<file path="src/rtl/trap_shaper_param.sv">
// Trapezoidal pulse shaper with pole-zero correction and scaled, saturated output.
// Five-stage token pipeline; an accepted configuration reload flushes all history.
module trap_shaper_param #(
    parameter int ADC_W     = 14,
    parameter int OUT_W     = 16,
    parameter int ACC_W     = 32,
    parameter int MAX_DEPTH = 64,
    parameter int M_W       = 12,
    parameter int SHIFT_W   = 5,
    parameter int K_DEF     = 2,
    parameter int L_DEF     = 4,
    parameter int M_DEF     = 0,
    parameter int SHIFT_DEF = 0,
    localparam int DEPTH_W  = $clog2(MAX_DEPTH + 1)
) (
    input  logic               clk,
    input  logic               reset,
    input  logic [ADC_W-1:0]   in_data,
    input  logic               in_valid,
    input  logic               cfg_load,
    input  logic [DEPTH_W-1:0] cfg_k,
    input  logic [DEPTH_W-1:0] cfg_l,
    input  logic [M_W-1:0]     cfg_m,
    input  logic [SHIFT_W-1:0] cfg_shift,
    output logic               cfg_err,
    output logic [OUT_W-1:0]   out_data,
    output logic               out_valid,
    output logic               out_sat
);

    localparam logic signed [ACC_W-1:0] SAT_MAX =
        ACC_W'((64'sd1 <<< (OUT_W - 1)) - 64'sd1);
    localparam logic signed [ACC_W-1:0] SAT_MIN =
        ACC_W'(-(64'sd1 <<< (OUT_W - 1)));

    logic [ADC_W-1:0]   dl_q [MAX_DEPTH];
    logic [ADC_W-1:0]   dl_d [MAX_DEPTH];
    logic [DEPTH_W-1:0] k_q, k_d, l_q, l_d;
    logic [M_W-1:0]     m_q, m_d;
    logic [SHIFT_W-1:0] shift_q, shift_d;

    logic v1_q, v1_d, v2_q, v2_d, v3_q, v3_d, v4_q, v4_d;
    logic signed [ACC_W-1:0] d1_q, d1_d, d2_q, d2_d;
    logic signed [ACC_W-1:0] p_q, p_d, r3_q, r3_d, s_q, s_d;

    logic [OUT_W-1:0] out_data_q, out_data_d;
    logic             out_valid_q, out_valid_d;
    logic             out_sat_q, out_sat_d;
    logic             cfg_err_q, cfg_err_d;

    logic                    cfg_ok, flush, take;
    logic [DEPTH_W-1:0]      idx_k, idx_l, idx_kl;
    logic [ADC_W-1:0]        tap_k, tap_l, tap_kl;
    logic signed [ACC_W-1:0] d_new, m_ext, mul, shifted;

    always_comb begin
        cfg_ok = (cfg_k != '0) && (cfg_k <= cfg_l) &&
                 (({1'b0, cfg_k} + {1'b0, cfg_l}) <= (DEPTH_W + 1)'(MAX_DEPTH));
        flush  = cfg_load && cfg_ok;
        take   = in_valid && !cfg_load;

        // dl_q[0] holds the previous sample, so x[n-j] sits at index j-1
        idx_k  = k_q - 1'b1;
        idx_l  = l_q - 1'b1;
        idx_kl = k_q + l_q - 1'b1;
        tap_k  = '0;
        tap_l  = '0;
        tap_kl = '0;
        for (int i = 0; i < MAX_DEPTH; i++) begin
            if (DEPTH_W'(i) == idx_k)  tap_k  = dl_q[i];
            if (DEPTH_W'(i) == idx_l)  tap_l  = dl_q[i];
            if (DEPTH_W'(i) == idx_kl) tap_kl = dl_q[i];
        end

        d_new   = ACC_W'(in_data) - ACC_W'(tap_k) - ACC_W'(tap_l) + ACC_W'(tap_kl);
        m_ext   = ACC_W'(m_q);
        mul     = d2_q * m_ext;
        shifted = s_q >>> shift_q;
    end

    always_comb begin
        dl_d        = dl_q;
        k_d         = k_q;
        l_d         = l_q;
        m_d         = m_q;
        shift_d     = shift_q;
        d1_d        = d1_q;
        d2_d        = d2_q;
        p_d         = p_q;
        r3_d        = r3_q;
        s_d         = s_q;
        out_data_d  = out_data_q;
        out_sat_d   = 1'b0;
        cfg_err_d   = cfg_load && !cfg_ok;

        v1_d        = take;
        v2_d        = v1_q;
        v3_d        = v2_q;
        v4_d        = v3_q;
        out_valid_d = v4_q;

        if (take) begin
            for (int i = MAX_DEPTH - 1; i > 0; i--) dl_d[i] = dl_q[i-1];
            dl_d[0] = in_data;
            d1_d    = d_new;
        end
        if (v1_q) begin
            p_d  = p_q + d1_q;
            d2_d = d1_q;
        end
        if (v2_q) r3_d = p_q + mul;
        if (v3_q) s_d = s_q + r3_q;
        if (v4_q) begin
            if (shifted > SAT_MAX) begin
                out_data_d = OUT_W'(SAT_MAX);
                out_sat_d  = 1'b1;
            end else if (shifted < SAT_MIN) begin
                out_data_d = OUT_W'(SAT_MIN);
                out_sat_d  = 1'b1;
            end else begin
                out_data_d = OUT_W'(shifted);
            end
        end

        // Reload wipes history and kills every token, including the one at the output
        if (flush) begin
            k_d         = cfg_k;
            l_d         = cfg_l;
            m_d         = cfg_m;
            shift_d     = cfg_shift;
            for (int i = 0; i < MAX_DEPTH; i++) dl_d[i] = '0;
            p_d         = '0;
            s_d         = '0;
            v1_d        = 1'b0;
            v2_d        = 1'b0;
            v3_d        = 1'b0;
            v4_d        = 1'b0;
            out_valid_d = 1'b0;
            out_sat_d   = 1'b0;
            out_data_d  = out_data_q;
        end
    end

    always_ff @(posedge clk) begin
        if (reset) begin
            dl_q        <= '{default: '0};
            k_q         <= DEPTH_W'(K_DEF);
            l_q         <= DEPTH_W'(L_DEF);
            m_q         <= M_W'(M_DEF);
            shift_q     <= SHIFT_W'(SHIFT_DEF);
            v1_q        <= 1'b0;
            v2_q        <= 1'b0;
            v3_q        <= 1'b0;
            v4_q        <= 1'b0;
            d1_q        <= '0;
            d2_q        <= '0;
            p_q         <= '0;
            r3_q        <= '0;
            s_q         <= '0;
            out_data_q  <= '0;
            out_valid_q <= 1'b0;
            out_sat_q   <= 1'b0;
            cfg_err_q   <= 1'b0;
        end else begin
            dl_q        <= dl_d;
            k_q         <= k_d;
            l_q         <= l_d;
            m_q         <= m_d;
            shift_q     <= shift_d;
            v1_q        <= v1_d;
            v2_q        <= v2_d;
            v3_q        <= v3_d;
            v4_q        <= v4_d;
            d1_q        <= d1_d;
            d2_q        <= d2_d;
            p_q         <= p_d;
            r3_q        <= r3_d;
            s_q         <= s_d;
            out_data_q  <= out_data_d;
            out_valid_q <= out_valid_d;
            out_sat_q   <= out_sat_d;
            cfg_err_q   <= cfg_err_d;
        end
    end

    assign out_data  = out_data_q;
    assign out_valid = out_valid_q;
    assign out_sat   = out_sat_q;
    assign cfg_err   = cfg_err_q;

endmodule
</file>
<file path="config.mk">
export PLATFORM = ihp-sg13g2
export DESIGN_NAME = trap_shaper_param
export DESIGN_NICKNAME = d
export VERILOG_FILES = /design/src/rtl/trap_shaper_param.sv
export SDC_FILE = /design/constraint.sdc
export NUM_CORES = 2
export LEC_CHECK = 0
export ABC_AREA = 1
export ABC_CLOCK_PERIOD_IN_PS = 3900
export BUFFER_PORTS_ARGS = -buffer_cell sg13g2_buf_2
export CAP_MARGIN = 20
export CORE_UTILIZATION = 65
export DETAILED_ROUTE_END_ITERATION = 8
export PLACE_DENSITY = 0.8
export SKIP_LAST_GASP = 1
export SLEW_MARGIN = 0
export SYNTH_ARGS = -nofsm -noshare
export SYNTH_HDL_FRONTEND = slang
export SYNTH_SLANG_ARGS = --single-unit
</file>
<file path="constraint.sdc">
create_clock -name clk -period 3.9 [get_ports clk]
set_input_delay 0 -clock clk [delete_from_list [all_inputs] [get_ports clk]]
set_output_delay 0 -clock clk [all_outputs]
set_load 0.02 [all_outputs]
</file>
<file path="ihp-sg13g2_excerpts/config.mk">
# Some lines of ihp-sg13g2/config.mk
# The design's config.mk overrides what is set with ?=.
export DONT_USE_CELLS += \
sg13g2_lgcp_1 \
sg13g2_sighold \
sg13g2_slgcp_1 \
sg13g2_dfrbp_2
export MIN_ROUTING_LAYER    ?= Metal2
export MAX_ROUTING_LAYER    ?= Metal5
</file>
<file path="ihp-sg13g2_excerpts/tech.lef">
# Some lines of ihp-sg13g2/lef/sg13g2_tech.lef
LAYER Metal2
  TYPE ROUTING ;
  DIRECTION VERTICAL ;
  PITCH 0.48 ;
  WIDTH 0.20 ;
END Metal2
LAYER Metal3
  TYPE ROUTING ;
  DIRECTION HORIZONTAL ;
  PITCH 0.42 ;
  WIDTH 0.20 ;
END Metal3
LAYER Metal4
  TYPE ROUTING ;
  DIRECTION VERTICAL ;
  PITCH 0.48 ;
  WIDTH 0.20 ;
END Metal4
LAYER Metal5
  TYPE ROUTING ;
  DIRECTION HORIZONTAL ;
  PITCH 0.42 ;
  WIDTH 0.20 ;
END Metal5
# Some lines of ihp-sg13g2/lef/sg13g2_stdcell.lef
SITE CoreSite
  CLASS CORE ;
  SIZE 0.48 BY 3.78 ;
END CoreSite
</file>
<file path="ihp-sg13g2_excerpts/setRC.tcl">
# Some lines of ihp-sg13g2/setRC.tcl
# Resistance in kohm and capacitance in pF, per um of wire. Final timing uses extracted values instead.
set_layer_rc -layer Metal2 -resistance 2.53519E-03 -capacitance 1.69121E-04
set_layer_rc -layer Metal3 -resistance 1.54329E-03 -capacitance 1.82832E-04
set_layer_rc -layer Metal4 -resistance 6.31424E-04 -capacitance 1.66454E-04
set_layer_rc -layer Metal5 -resistance 6.84051E-04 -capacitance 8.57431E-05
set_wire_rc -signal -resistance 2.07259E-03 -capacitance 1.73072E-04
set_wire_rc -clock -resistance 2.48603E-03 -capacitance 1.44812E-04
</file>
<file path="ihp-sg13g2_excerpts/cells.lib">
/* An excerpt, not the whole library; the values are those that the flow read. Cells: for some kinds
   of gate, the type with the most total area after synthesis. Some cells of the worst setup path
   after layout are included. Some of that path's arcs have their delay table, in full. Other cells,
   attributes and tables are omitted. */
/* ihp-sg13g2/lib/sg13g2_stdcell_typ_1p20V_25C.lib */
library (sg13g2_stdcell_typ_1p20V_25C) {
  delay_model : table_lookup;
  capacitive_load_unit (1,pf);
  leakage_power_unit : "1pW";
  time_unit : "1ns";
  voltage_unit : "1V";
  nom_temperature : 25;
  nom_voltage : 1.2;
  operating_conditions (sg13g2_stdcell_typ_1p20V_25C) {
    process : 1;
    temperature : 25;
    voltage : 1.2;
  }
  lu_table_template (TIMING_DELAY_7x7ds1) {
    variable_1 : input_net_transition;
    variable_2 : total_output_net_capacitance;
  }
  cell (sg13g2_a21oi_1) {
    area : 9.072;
    cell_leakage_power : 114.477;
    pin (Y) {
      direction : "output";
      function : "!((A1*A2)+B1)";
    }
    pin (A1) {
      direction : "input";
      capacitance : 0.00301392;
    }
    pin (A2) {
      direction : "input";
      capacitance : 0.00304949;
    }
    pin (B1) {
      direction : "input";
      capacitance : 0.00287829;
    }
  }
  cell (sg13g2_dfrbpq_1) {
    area : 48.9888;
    cell_leakage_power : 510.516;
    pin (Q) {
      direction : "output";
      function : "IQ";
      timing () {
        related_pin : "CLK";
        timing_sense : non_unate;
        timing_type : rising_edge;
        cell_fall (TIMING_DELAY_7x7ds1) {
          index_1 ("0.0186, 0.0966, 0.174, 0.3294, 0.6408, 1.263, 2.5074");
          index_2 ("0.001, 0.0234, 0.039, 0.0648, 0.108, 0.18, 0.3");
          values ( \
            "0.154285, 0.209118, 0.243731, 0.300859, 0.396453, 0.555453, 0.820278", \
            "0.191894, 0.246853, 0.281603, 0.338701, 0.434144, 0.593605, 0.857955", \
            "0.217177, 0.272107, 0.306819, 0.363899, 0.459339, 0.618299, 0.883161", \
            "0.253708, 0.308658, 0.343414, 0.400468, 0.495945, 0.654813, 0.919667", \
            "0.304544, 0.359502, 0.394272, 0.451322, 0.546755, 0.705678, 0.97054", \
            "0.373717, 0.428682, 0.463415, 0.520528, 0.615938, 0.774976, 1.03977", \
            "0.460282, 0.51517, 0.549932, 0.607023, 0.702482, 0.861511, 1.12629" \
          );
        }
      }
    }
    pin (CLK) {
      direction : "input";
      capacitance : 0.00276968;
    }
    pin (D) {
      direction : "input";
      capacitance : 0.00141962;
    }
    pin (RESET_B) {
      direction : "input";
      capacitance : 0.00508666;
    }
    ff (IQ,IQN) {
      clear : "RESET_B'";
      clocked_on : "CLK";
      next_state : "D";
    }
  }
  cell (sg13g2_nand2_1) {
    area : 7.2576;
    cell_leakage_power : 81.2456;
    pin (Y) {
      direction : "output";
      function : "!(A*B)";
      timing () {
        related_pin : "B";
        timing_sense : negative_unate;
        timing_type : combinational;
        cell_rise (TIMING_DELAY_7x7ds1) {
          index_1 ("0.0186, 0.0966, 0.174, 0.3294, 0.6408, 1.263, 2.5074");
          index_2 ("0.001, 0.0234, 0.039, 0.0648, 0.108, 0.18, 0.3");
          values ( \
            "0.0264791, 0.090237, 0.133536, 0.204924, 0.324401, 0.523744, 0.855106", \
            "0.0522366, 0.133473, 0.178013, 0.249646, 0.36911, 0.568743, 0.899858", \
            "0.0659379, 0.1681, 0.217453, 0.29175, 0.411651, 0.610547, 0.942475", \
            "0.0840519, 0.222351, 0.284003, 0.369849, 0.497313, 0.699015, 1.03054", \
            "0.106256, 0.301444, 0.384298, 0.495999, 0.649235, 0.869541, 1.20945", \
            "0.131124, 0.403961, 0.522651, 0.673976, 0.877915, 1.15026, 1.53505", \
            "0.154918, 0.530652, 0.699457, 0.919187, 1.20134, 1.57142, 2.06205" \
          );
        }
      }
    }
    pin (A) {
      direction : "input";
      capacitance : 0.00288593;
    }
    pin (B) {
      direction : "input";
      capacitance : 0.00297812;
    }
  }
}
</file>
== Word-level counts from Yosys, hierarchy flattened ==
Index checks and enable logic that the tools add are counted.
Word-level totals
  register bits after elaboration: 1110
  bits of input ports: 49
  output and inout bits: 19
  word-level logic and storage cells: 499
Operators by class
  $add $sub $neg: 11
  $mul: 1
  magnitude comparators: 4
  eq/ne operators: 189
  shift-type cells: 1
  multiplexer cells: 196
  bitwise logic cells: 2
  reduce and logical (&&, ||, !) cells: 14
Operator list (count)
  $mux 14: 192
  $eq 6x7->1 const A: 96
  $eq 5x7->1 const A: 48
  $eq 4x7->1 const A: 24
  $add 32x32->32: 3
  $eq 3x7->1 const A: 12
  $eq 2x7->1 const A: 6
  $gt 32x16->1 const B: 1
  $lt 32x16->1 const B: 1
  $mul 32x13->32: 1
  $mux 16: 2
  $sshr 32x5->32: 1
  $eq 1x7->1 const A: 3
  $logic_not 7->1: 3
  $sub 7x1->7 const B: 3
  $add 16x15->17: 1
  $sub 15x15->16: 1
  $sub 14x14->15: 1
  $add 7x7->8: 1
  $le 8x7->1 const B: 1
  $add 7x7->7: 1
  $le 7x7->1: 1
  $reduce_bool 7->1: 1
  $logic_and 1x1->1: 5
  6 further kinds: 9

== Longest topological paths before layout ==
  word-level depth: 69
  depth in mapped cells: 53
  mapped depth without buffers: 50

== Worst setup path after synthesis ==
OpenSTA, ideal clock, no wires.
  path kind: register -> register
  start point: reg l_q[1]
  end point: reg d1_q[14]
  setup time: 124 ps
  arrival time: 3388 ps
  data required time: 3776 ps
  path slack: 388 ps
  cell stages (with the launch flop): 44
  path buffers: 5
  period minus slack after synthesis: 3512 ps
  path through: dfrbpq_1 > buf_8 > xnor2_1 > nand2_2 > inv_4 > a21oi_2 > nand2_2 > nand2_2 > o21ai_1 > nand2_2 > nand2_2 > xnor2_1 > nand3_1 > buf_4 > buf_16 > nor2_1 > buf_2 > buf_2 > (+8 left out) > nand2_2 > nand2_2 > nand2_2 > nand2_2 > nand2_2 > nand2_2 > nand2_2 > nand2_2 > nand3_1 > nand2_2 > nand3_1 > nand2_2 > nand2_2 > nand2_2 > nand2_1 > nand2_1 > nand3_1 > a21oi_2
On the way
  longest elaborated chain between the ends: 68
  elaborated cells on any way between the ends: 261
  those cells by class: 5 x add/sub; 126 x eq/ne; 128 x mux; 2 x reduce/logical
Ends and longest elaborated chain
  from (decl): line 38  | logic [DEPTH_W-1:0] k_q, k_d, l_q, l_d;
  from (signal assigned): line 148  | l_q <= DEPTH_W'(L_DEF);
  from (signal assigned): line 167  | l_q <= l_d;
  $sub 7x1->7 or $add 7x7->7 (tied branches): line 64, 65
  $logic_not 7->1 or $sub 7x1->7 (tied branches): line 71, 65
  $mux 14 or $logic_not 7->1 (tied branches): line 71, 72
  $mux 14, on equally long branches (63 in series): line 71, 72
  $sub 15x15->16 or $mux 14 (tied branches): line 75, 72
  $add 16x15->17 (*): line 75  | d_new = ACC_W'(in_data) - ACC_W'(tap_k) - ACC_W'(tap_l) + ACC_W'(tap_kl);
  to (signal assigned): line 155  | d1_q <= '0;
  to (signal assigned): line 174  | d1_q <= d1_d;
  to (decl): line 43  | logic signed [ACC_W-1:0] d1_q, d1_d, d2_q, d2_d;
Mark *: on every way between the ends. The rest lies on a longest branch, timed or not.
A chain may end at the register's enable or synchronous reset.

== Worst setup path after layout ==
  start point: reg k_q[1]
  end point: reg d1_q[14]
On the way
  longest elaborated chain between the ends: 69
  elaborated cells on any way between the ends: 262
  those cells by class: 6 x add/sub; 126 x eq/ne; 128 x mux; 2 x reduce/logical
Ends and longest elaborated chain
  from (decl): line 38
  from (signal assigned): line 147  | k_q <= DEPTH_W'(K_DEF);
  from (signal assigned): line 166  | k_q <= k_d;
  $sub 7x1->7: line 63  | idx_k = k_q - 1'b1;
  $logic_not 7->1: line 70  | if (DEPTH_W'(i) == idx_k) tap_k = dl_q[i];
  $mux 14 (64 in series): line 70
  $sub 14x14->15: line 75
  $sub 15x15->16: line 75
  $add 16x15->17 (*): line 75
Marks and branches as above.

== Use of the excerpt's cells after synthesis ==
Instances and area
  dfrbpq_1: count 1078, area of all instances 52809.9 um^2
  nand2_1: count 3370, area of all instances 24458.1 um^2
  a21oi_1: count 1311, area of all instances 11893.4 um^2
  other types (35): count 6382, area of all instances 59089.0 um^2
  total: count 12141, area of all instances 148250.4 um^2

== Cell delays on the worst setup path of the routed design ==
With extracted wires. A load is pins plus wire; the timer also models wire resistance, so a delay can differ from the table's value at that load.
Launch
  path kind: register -> register
  launch clock arrival: 0.4680 ns
Arcs
  dfrbpq_1: timing arc CLK to Q, edges rise to fall, input wire delay 0.0000 ns, slew at the input 0.0269 ns, fanout 2, load 0.0100 pF, arc delay 0.1801 ns, output arrival 0.6481 ns
  nor2_2: timing arc A to Y, edges fall to rise, input wire delay 0.0003 ns, slew at the input 0.0393 ns, fanout 2, load 0.0079 pF, arc delay 0.0666 ns, output arrival 0.7150 ns
  nand3_1: timing arc A to Y, edges rise to fall, input wire delay 0.0005 ns, slew at the input 0.0510 ns, fanout 2, load 0.0154 pF, arc delay 0.1446 ns, output arrival 0.8602 ns
  buf_2: timing arc A to X, edges fall to fall, input wire delay 0.0007 ns, slew at the input 0.1477 ns, fanout 1, load 0.0113 pF, arc delay 0.1272 ns, output arrival 0.9880 ns
  buf_8: timing arc A to X, edges fall to fall, input wire delay 0.0009 ns, slew at the input 0.0341 ns, fanout 2, load 0.0114 pF, arc delay 0.0741 ns, output arrival 1.0630 ns
  nand4_1: timing arc A to Y, edges fall to rise, input wire delay 0.0006 ns, slew at the input 0.0204 ns, fanout 1, load 0.0069 pF, arc delay 0.0446 ns, output arrival 1.1081 ns
  nor2b_2: timing arc B_N to Y, edges rise to rise, input wire delay 0.0005 ns, slew at the input 0.0614 ns, fanout 1, load 0.0104 pF, arc delay 0.1271 ns, output arrival 1.2357 ns
  buf_8: timing arc A to X, edges rise to rise, input wire delay 0.0004 ns, slew at the input 0.0638 ns, fanout 6, load 0.0531 pF, arc delay 0.0960 ns, output arrival 1.3321 ns
  buf_1: timing arc A to X, edges rise to rise, input wire delay 0.0058 ns, slew at the input 0.0414 ns, fanout 2, load 0.0140 pF, arc delay 0.0972 ns, output arrival 1.4352 ns
  buf_1: timing arc A to X, edges rise to rise, input wire delay 0.0007 ns, slew at the input 0.0654 ns, fanout 1, load 0.0066 pF, arc delay 0.0861 ns, output arrival 1.5219 ns
  nor2_2: timing arc B to Y, edges rise to fall, input wire delay 0.0003 ns, slew at the input 0.0372 ns, fanout 2, load 0.0432 pF, arc delay 0.0776 ns, output arrival 1.5997 ns
  inv_1: timing arc A to Y, edges fall to rise, input wire delay 0.0050 ns, slew at the input 0.0841 ns, fanout 2, load 0.0222 pF, arc delay 0.1144 ns, output arrival 1.7192 ns
  (+19 left out)
  nand2_2: timing arc A to Y, edges fall to rise, input wire delay 0.0016 ns, slew at the input 0.0712 ns, fanout 3, load 0.0136 pF, arc delay 0.0551 ns, output arrival 3.7883 ns
  nand2_2: timing arc A to Y, edges rise to fall, input wire delay 0.0011 ns, slew at the input 0.0453 ns, fanout 2, load 0.0107 pF, arc delay 0.0575 ns, output arrival 3.8469 ns
  o21ai_1: timing arc A2 to Y, edges fall to rise, input wire delay 0.0005 ns, slew at the input 0.0470 ns, fanout 3, load 0.0132 pF, arc delay 0.1561 ns, output arrival 4.0035 ns
  nand3b_1: timing arc C to Y, edges rise to fall, input wire delay 0.0005 ns, slew at the input 0.1610 ns, fanout 2, load 0.0141 pF, arc delay 0.1857 ns, output arrival 4.1897 ns
  nand3_1: timing arc A to Y, edges fall to rise, input wire delay 0.0008 ns, slew at the input 0.1454 ns, fanout 2, load 0.0102 pF, arc delay 0.0964 ns, output arrival 4.2868 ns
  buf_1: timing arc A to X, edges rise to rise, input wire delay 0.0007 ns, slew at the input 0.0756 ns, fanout 1, load 0.0044 pF, arc delay 0.0839 ns, output arrival 4.3715 ns
  and2_1: timing arc A to X, edges rise to rise, input wire delay 0.0005 ns, slew at the input 0.0295 ns, fanout 2, load 0.0087 pF, arc delay 0.0942 ns, output arrival 4.4661 ns
  xnor2_1: timing arc B to Y, edges rise to rise, input wire delay 0.0006 ns, slew at the input 0.0473 ns, fanout 2, load 0.0083 pF, arc delay 0.1017 ns, output arrival 4.5685 ns
  inv_1: timing arc A to Y, edges rise to fall, input wire delay 0.0002 ns, slew at the input 0.0982 ns, fanout 1, load 0.0036 pF, arc delay 0.0489 ns, output arrival 4.6176 ns
  nand2_1: timing arc B to Y, edges fall to rise, input wire delay 0.0001 ns, slew at the input 0.0319 ns, fanout 1, load 0.0041 pF, arc delay 0.0401 ns, output arrival 4.6579 ns
  nand3_1: timing arc B to Y, edges rise to fall, input wire delay 0.0003 ns, slew at the input 0.0319 ns, fanout 1, load 0.0066 pF, arc delay 0.0918 ns, output arrival 4.7500 ns
  a21oi_2: timing arc A1 to Y, edges fall to rise, input wire delay 0.0003 ns, slew at the input 0.0803 ns, fanout 1, load 0.0026 pF, arc delay 0.0673 ns, output arrival 4.8175 ns
At the end point
  arrival time: 4.8176 ns
  data required time: 4.2207 ns
  path slack: -0.5969 ns

==> results.cfg <==
[status]
status = finished, violations left
violations = DRC, fanout limit, setup timing

[critical_path]
cp_top_family = simple AND/OR/NAND/NOR gates
required_ps = 4220
cp-start-kind = flop
worst-path-stages = 42
cp.arrival_ps = 4820
crit_top_cell = nand3_1
slowest_stage = nor2_1
path_class = flop to flop
crit_fanout = 6
max_stage_delay_ps = 270
critical_path_buf_inv_count = 9
crit_path_end_kind = flop
rr_worst_depth = 42

[timing]
achievable-frequency_mhz = 222
worst_slack_ps = -597
report.final.slew_viol_count = 0
worst_pin_slew_ps = 744
finalHoldViolations = 0
relSlewSlack_pct = 70.3
finalSetupViolCount = 22
fin_crit_sh_pct = 115
drv_fanout = 1
rsz0062_at_grt = yes
fin_crit_ps = 4500
skew_ps = 52.6

[finish]
layout_common_cells = 3,329 x nand2_1, 1,930 x buf_1, 1,297 x a21oi_1
finish.utilization_pct = 76.6
fillers = 10200
synthToLayoutAreaGrowth_pct = 16.5
finalNetCount = 14200
diodes = 0
layout_commonest_cell = nand2_1
drive_above_1_share_pct = 7.95

[power]
power_frac_seq_pct = 53.3
vdd_ir_drop_max_mv = 14.5
p_per_area_nw_per_um2 = 165
leakage_nw = 4290
clockPowerShare_pct = 37.8
p_switching_w = 0.00542
internal-power_w = 0.0231
p_sw_share_pct = 19.0
comb_power_share_pct = 8.9

[floorplanning]
die_y_um = 513
core-area_um2 = 225000
dieArea_um2 = 263000
start_util_pct = 65.8
taps = 0
rows = 125
io_pins = 68
die_w_um = 513

[global_route]
grt_pass1_wl_um = 781000
antenna_found_initial = 1
globalRouteTotalUtil_pct = 26.9
grt_pass1_vias = 90900
grt-ovfl-total = 0
grt_start_max_net_pins = 17

[drt]
vias = 103000
drcViolationCount = 60
first_iter_violations = 17800
dr_wl_metal4_um = 120000
dr_wl_metal3_um = 219000
viasPerCell = 7.29
wl_per_cell_um = 41.2
antenna_left = 0
wl_um = 583000
wl_metal2_um = 192000
drt_pre_antenna_iters = 9

[synth]
syn_area_um2 = 148000
synth_comb_area_leader = simple AND/OR/NAND/NOR gates
synthMuxAreaShare_pct = 0.0734
yosys.area.top_type_share_pct = 35.6
ys.warnings.count = 1
yosysTopAreaCell = dfrbpq_1
yosysSeqAreaShare_pct = 35.6
synthTopCellsByArea = dfrbpq_1 36%, nand2_1 16%, a21oi_1 8.0%, buf_1 7.6%, a22oi_1 4.0%
synth_xor_area_share_pct = 4.94
synth-simple-area-share_pct = 29.2
yosysUniqueCellTypes = 38
syn_inst = 12100
synth_compound_area_share_pct = 17.3
ys_ff_latch = 1078
syn_area_per_cell_um2 = 12.2

[clock_network]
cts-htree-levels = 5
cts.sinks = 1078
clk_latency_ps = 480
clk_pin_slew_ps = 30
cts_tree = built
cts-root-buf = buf_16
cts_buffers = 184
clock_path_buffers = 4

[placement]
io_buffers = 67
dpl.hpwl_um = 468000
dp_slack_ps = -618
gp_congestion = 0.910

[hold_path]
hp-class = input pin to flop
holdPathStages = 4

[flow_run]
cap_violations = 0
==> routing by layer <==
layer	vias to the layer above	GRT usage, %	share of wire (%)
Metal2	44400	52.5	33
Metal1	43000	-	-
Metal4	4588	11.5	21
Metal3	11200	40.0	38
Metal5	-	5.43	8.9
==> metrics by stage <==
step / instance area [µm²] / power [W] / hold WS [ps] / TNS, ps / cells
3_3_place_gp: 160000 / 0.0175 / 167 / -3100 / 13600
4_1_cts: 171000 / 0.0282 / 19.8 / -1920 / 14000
5_1_grt: 173000 / 0.0289 / 25.1 / -11240 / 14200
3_5_place_dp: 160000 / 0.0175 / 174 / -4620 / 13600
6_report: 173000 / 0.0285 / 101 / -6460 / 14200
2_1_floorplan: 156000 / 0.0167 / 95.5 / 0 / 13200
==> tightest hold or removal path: stages <==
cell	delay (ps)
dlygate4sd3_1	370
buf_2	80
inv_1	30
a21oi_1	50
==> path summary, 6_finish.rpt <==
check	startpoint	end	slack (ps)
min reg2reg	out_data[10]	out_data[10]	320
min	cfg_m[0]	m_q[0]	100
max	k_q[1]	d1_q[14]	-600
max reg2reg	k_q[1]	d1_q[14]	-600
==> cell usage after synthesis <==
master	n
buf_8	41
a221oi_1	198
or4_1	5
nor4_2	1
nor2b_1	217
buf_1	1555
nand2_1	3370
inv_4	7
nand2_2	91
nand2b_1	162
nand3_1	242
and3_1	15
buf_16	6
o21ai_1	386
tiehi	1
xor2_1	208
inv_2	35
or2_1	25
a21o_1	106
nor2_1	615
dfrbpq_1	1078
nor4_1	92
mux2_1	6
nand2b_2	2
nand4_1	310
nor2_2	73
nand3b_1	14
nor2b_2	2
a21oi_1	1311
buf_2	138
and2_1	99
a22oi_1	544
buf_4	65
nor3_1	53
and4_1	35
xnor2_1	297
a21oi_2	8
inv_1	728
==> repair_timing <==
item                                   4_1_cts  5_1_grt
pin swaps                                  102      145
endpoints found under the hold margin       51        0
setup endpoints to repair                   18       37
hold buffers                                46        0
resized for setup                          117       90
setup buffers                              141      190
==> registers in the layout (all words and copies together), names as in the netlist, 5 cells and up <==
name and flops:
d1_q 16, d2_q 16, dl_q 896, k_q 7
l_q 7, m_q 12, out_data 16, p_q 32
r3_q 32, s_q 32, shift_q 5
==> area by class of cell <==
cell class | count | area, µm² | share of cell area, %
multi-input combinational | 8487 | 76900 | 44.5
clock buffer | 191 | 8660 | 5.02
inverter | 770 | 4310 | 2.49
tie | 1078 | 7820 | 4.53
timing repair buffer | 2554 | 22100 | 12.8
clock inverter | 2 | 10.9 | 0.00630
sequential | 1078 | 52800 | 30.6
==> kinds of logic (layout without fill, tap and decap cells) <==
family | Yosys count | after routing
other | 1 | 1078
flip-flops | 1078 | 1078
AO/OA/AOI/OAI | 2553 | 2553
buffers and inverters | 2575 | 3517
AND/OR/NAND/NOR | 5423 | 5423
multiplexers | 6 | 6
XOR/XNOR | 505 | 505
==> power by group through the flow <==
stage	Combinational [W]	Clock (W)	Sequential [W]
finish	0.00253	0.0108	0.0152
CTS	0.00235	0.0107	0.0152
global placement	0.00220	0	0.0153
floorplan	0.00144	0	0.0152
global route	0.00266	0.0111	0.0152
detailed placement	0.00224	0	0.0153
Note: power is estimated with default switching activity, not from simulation.
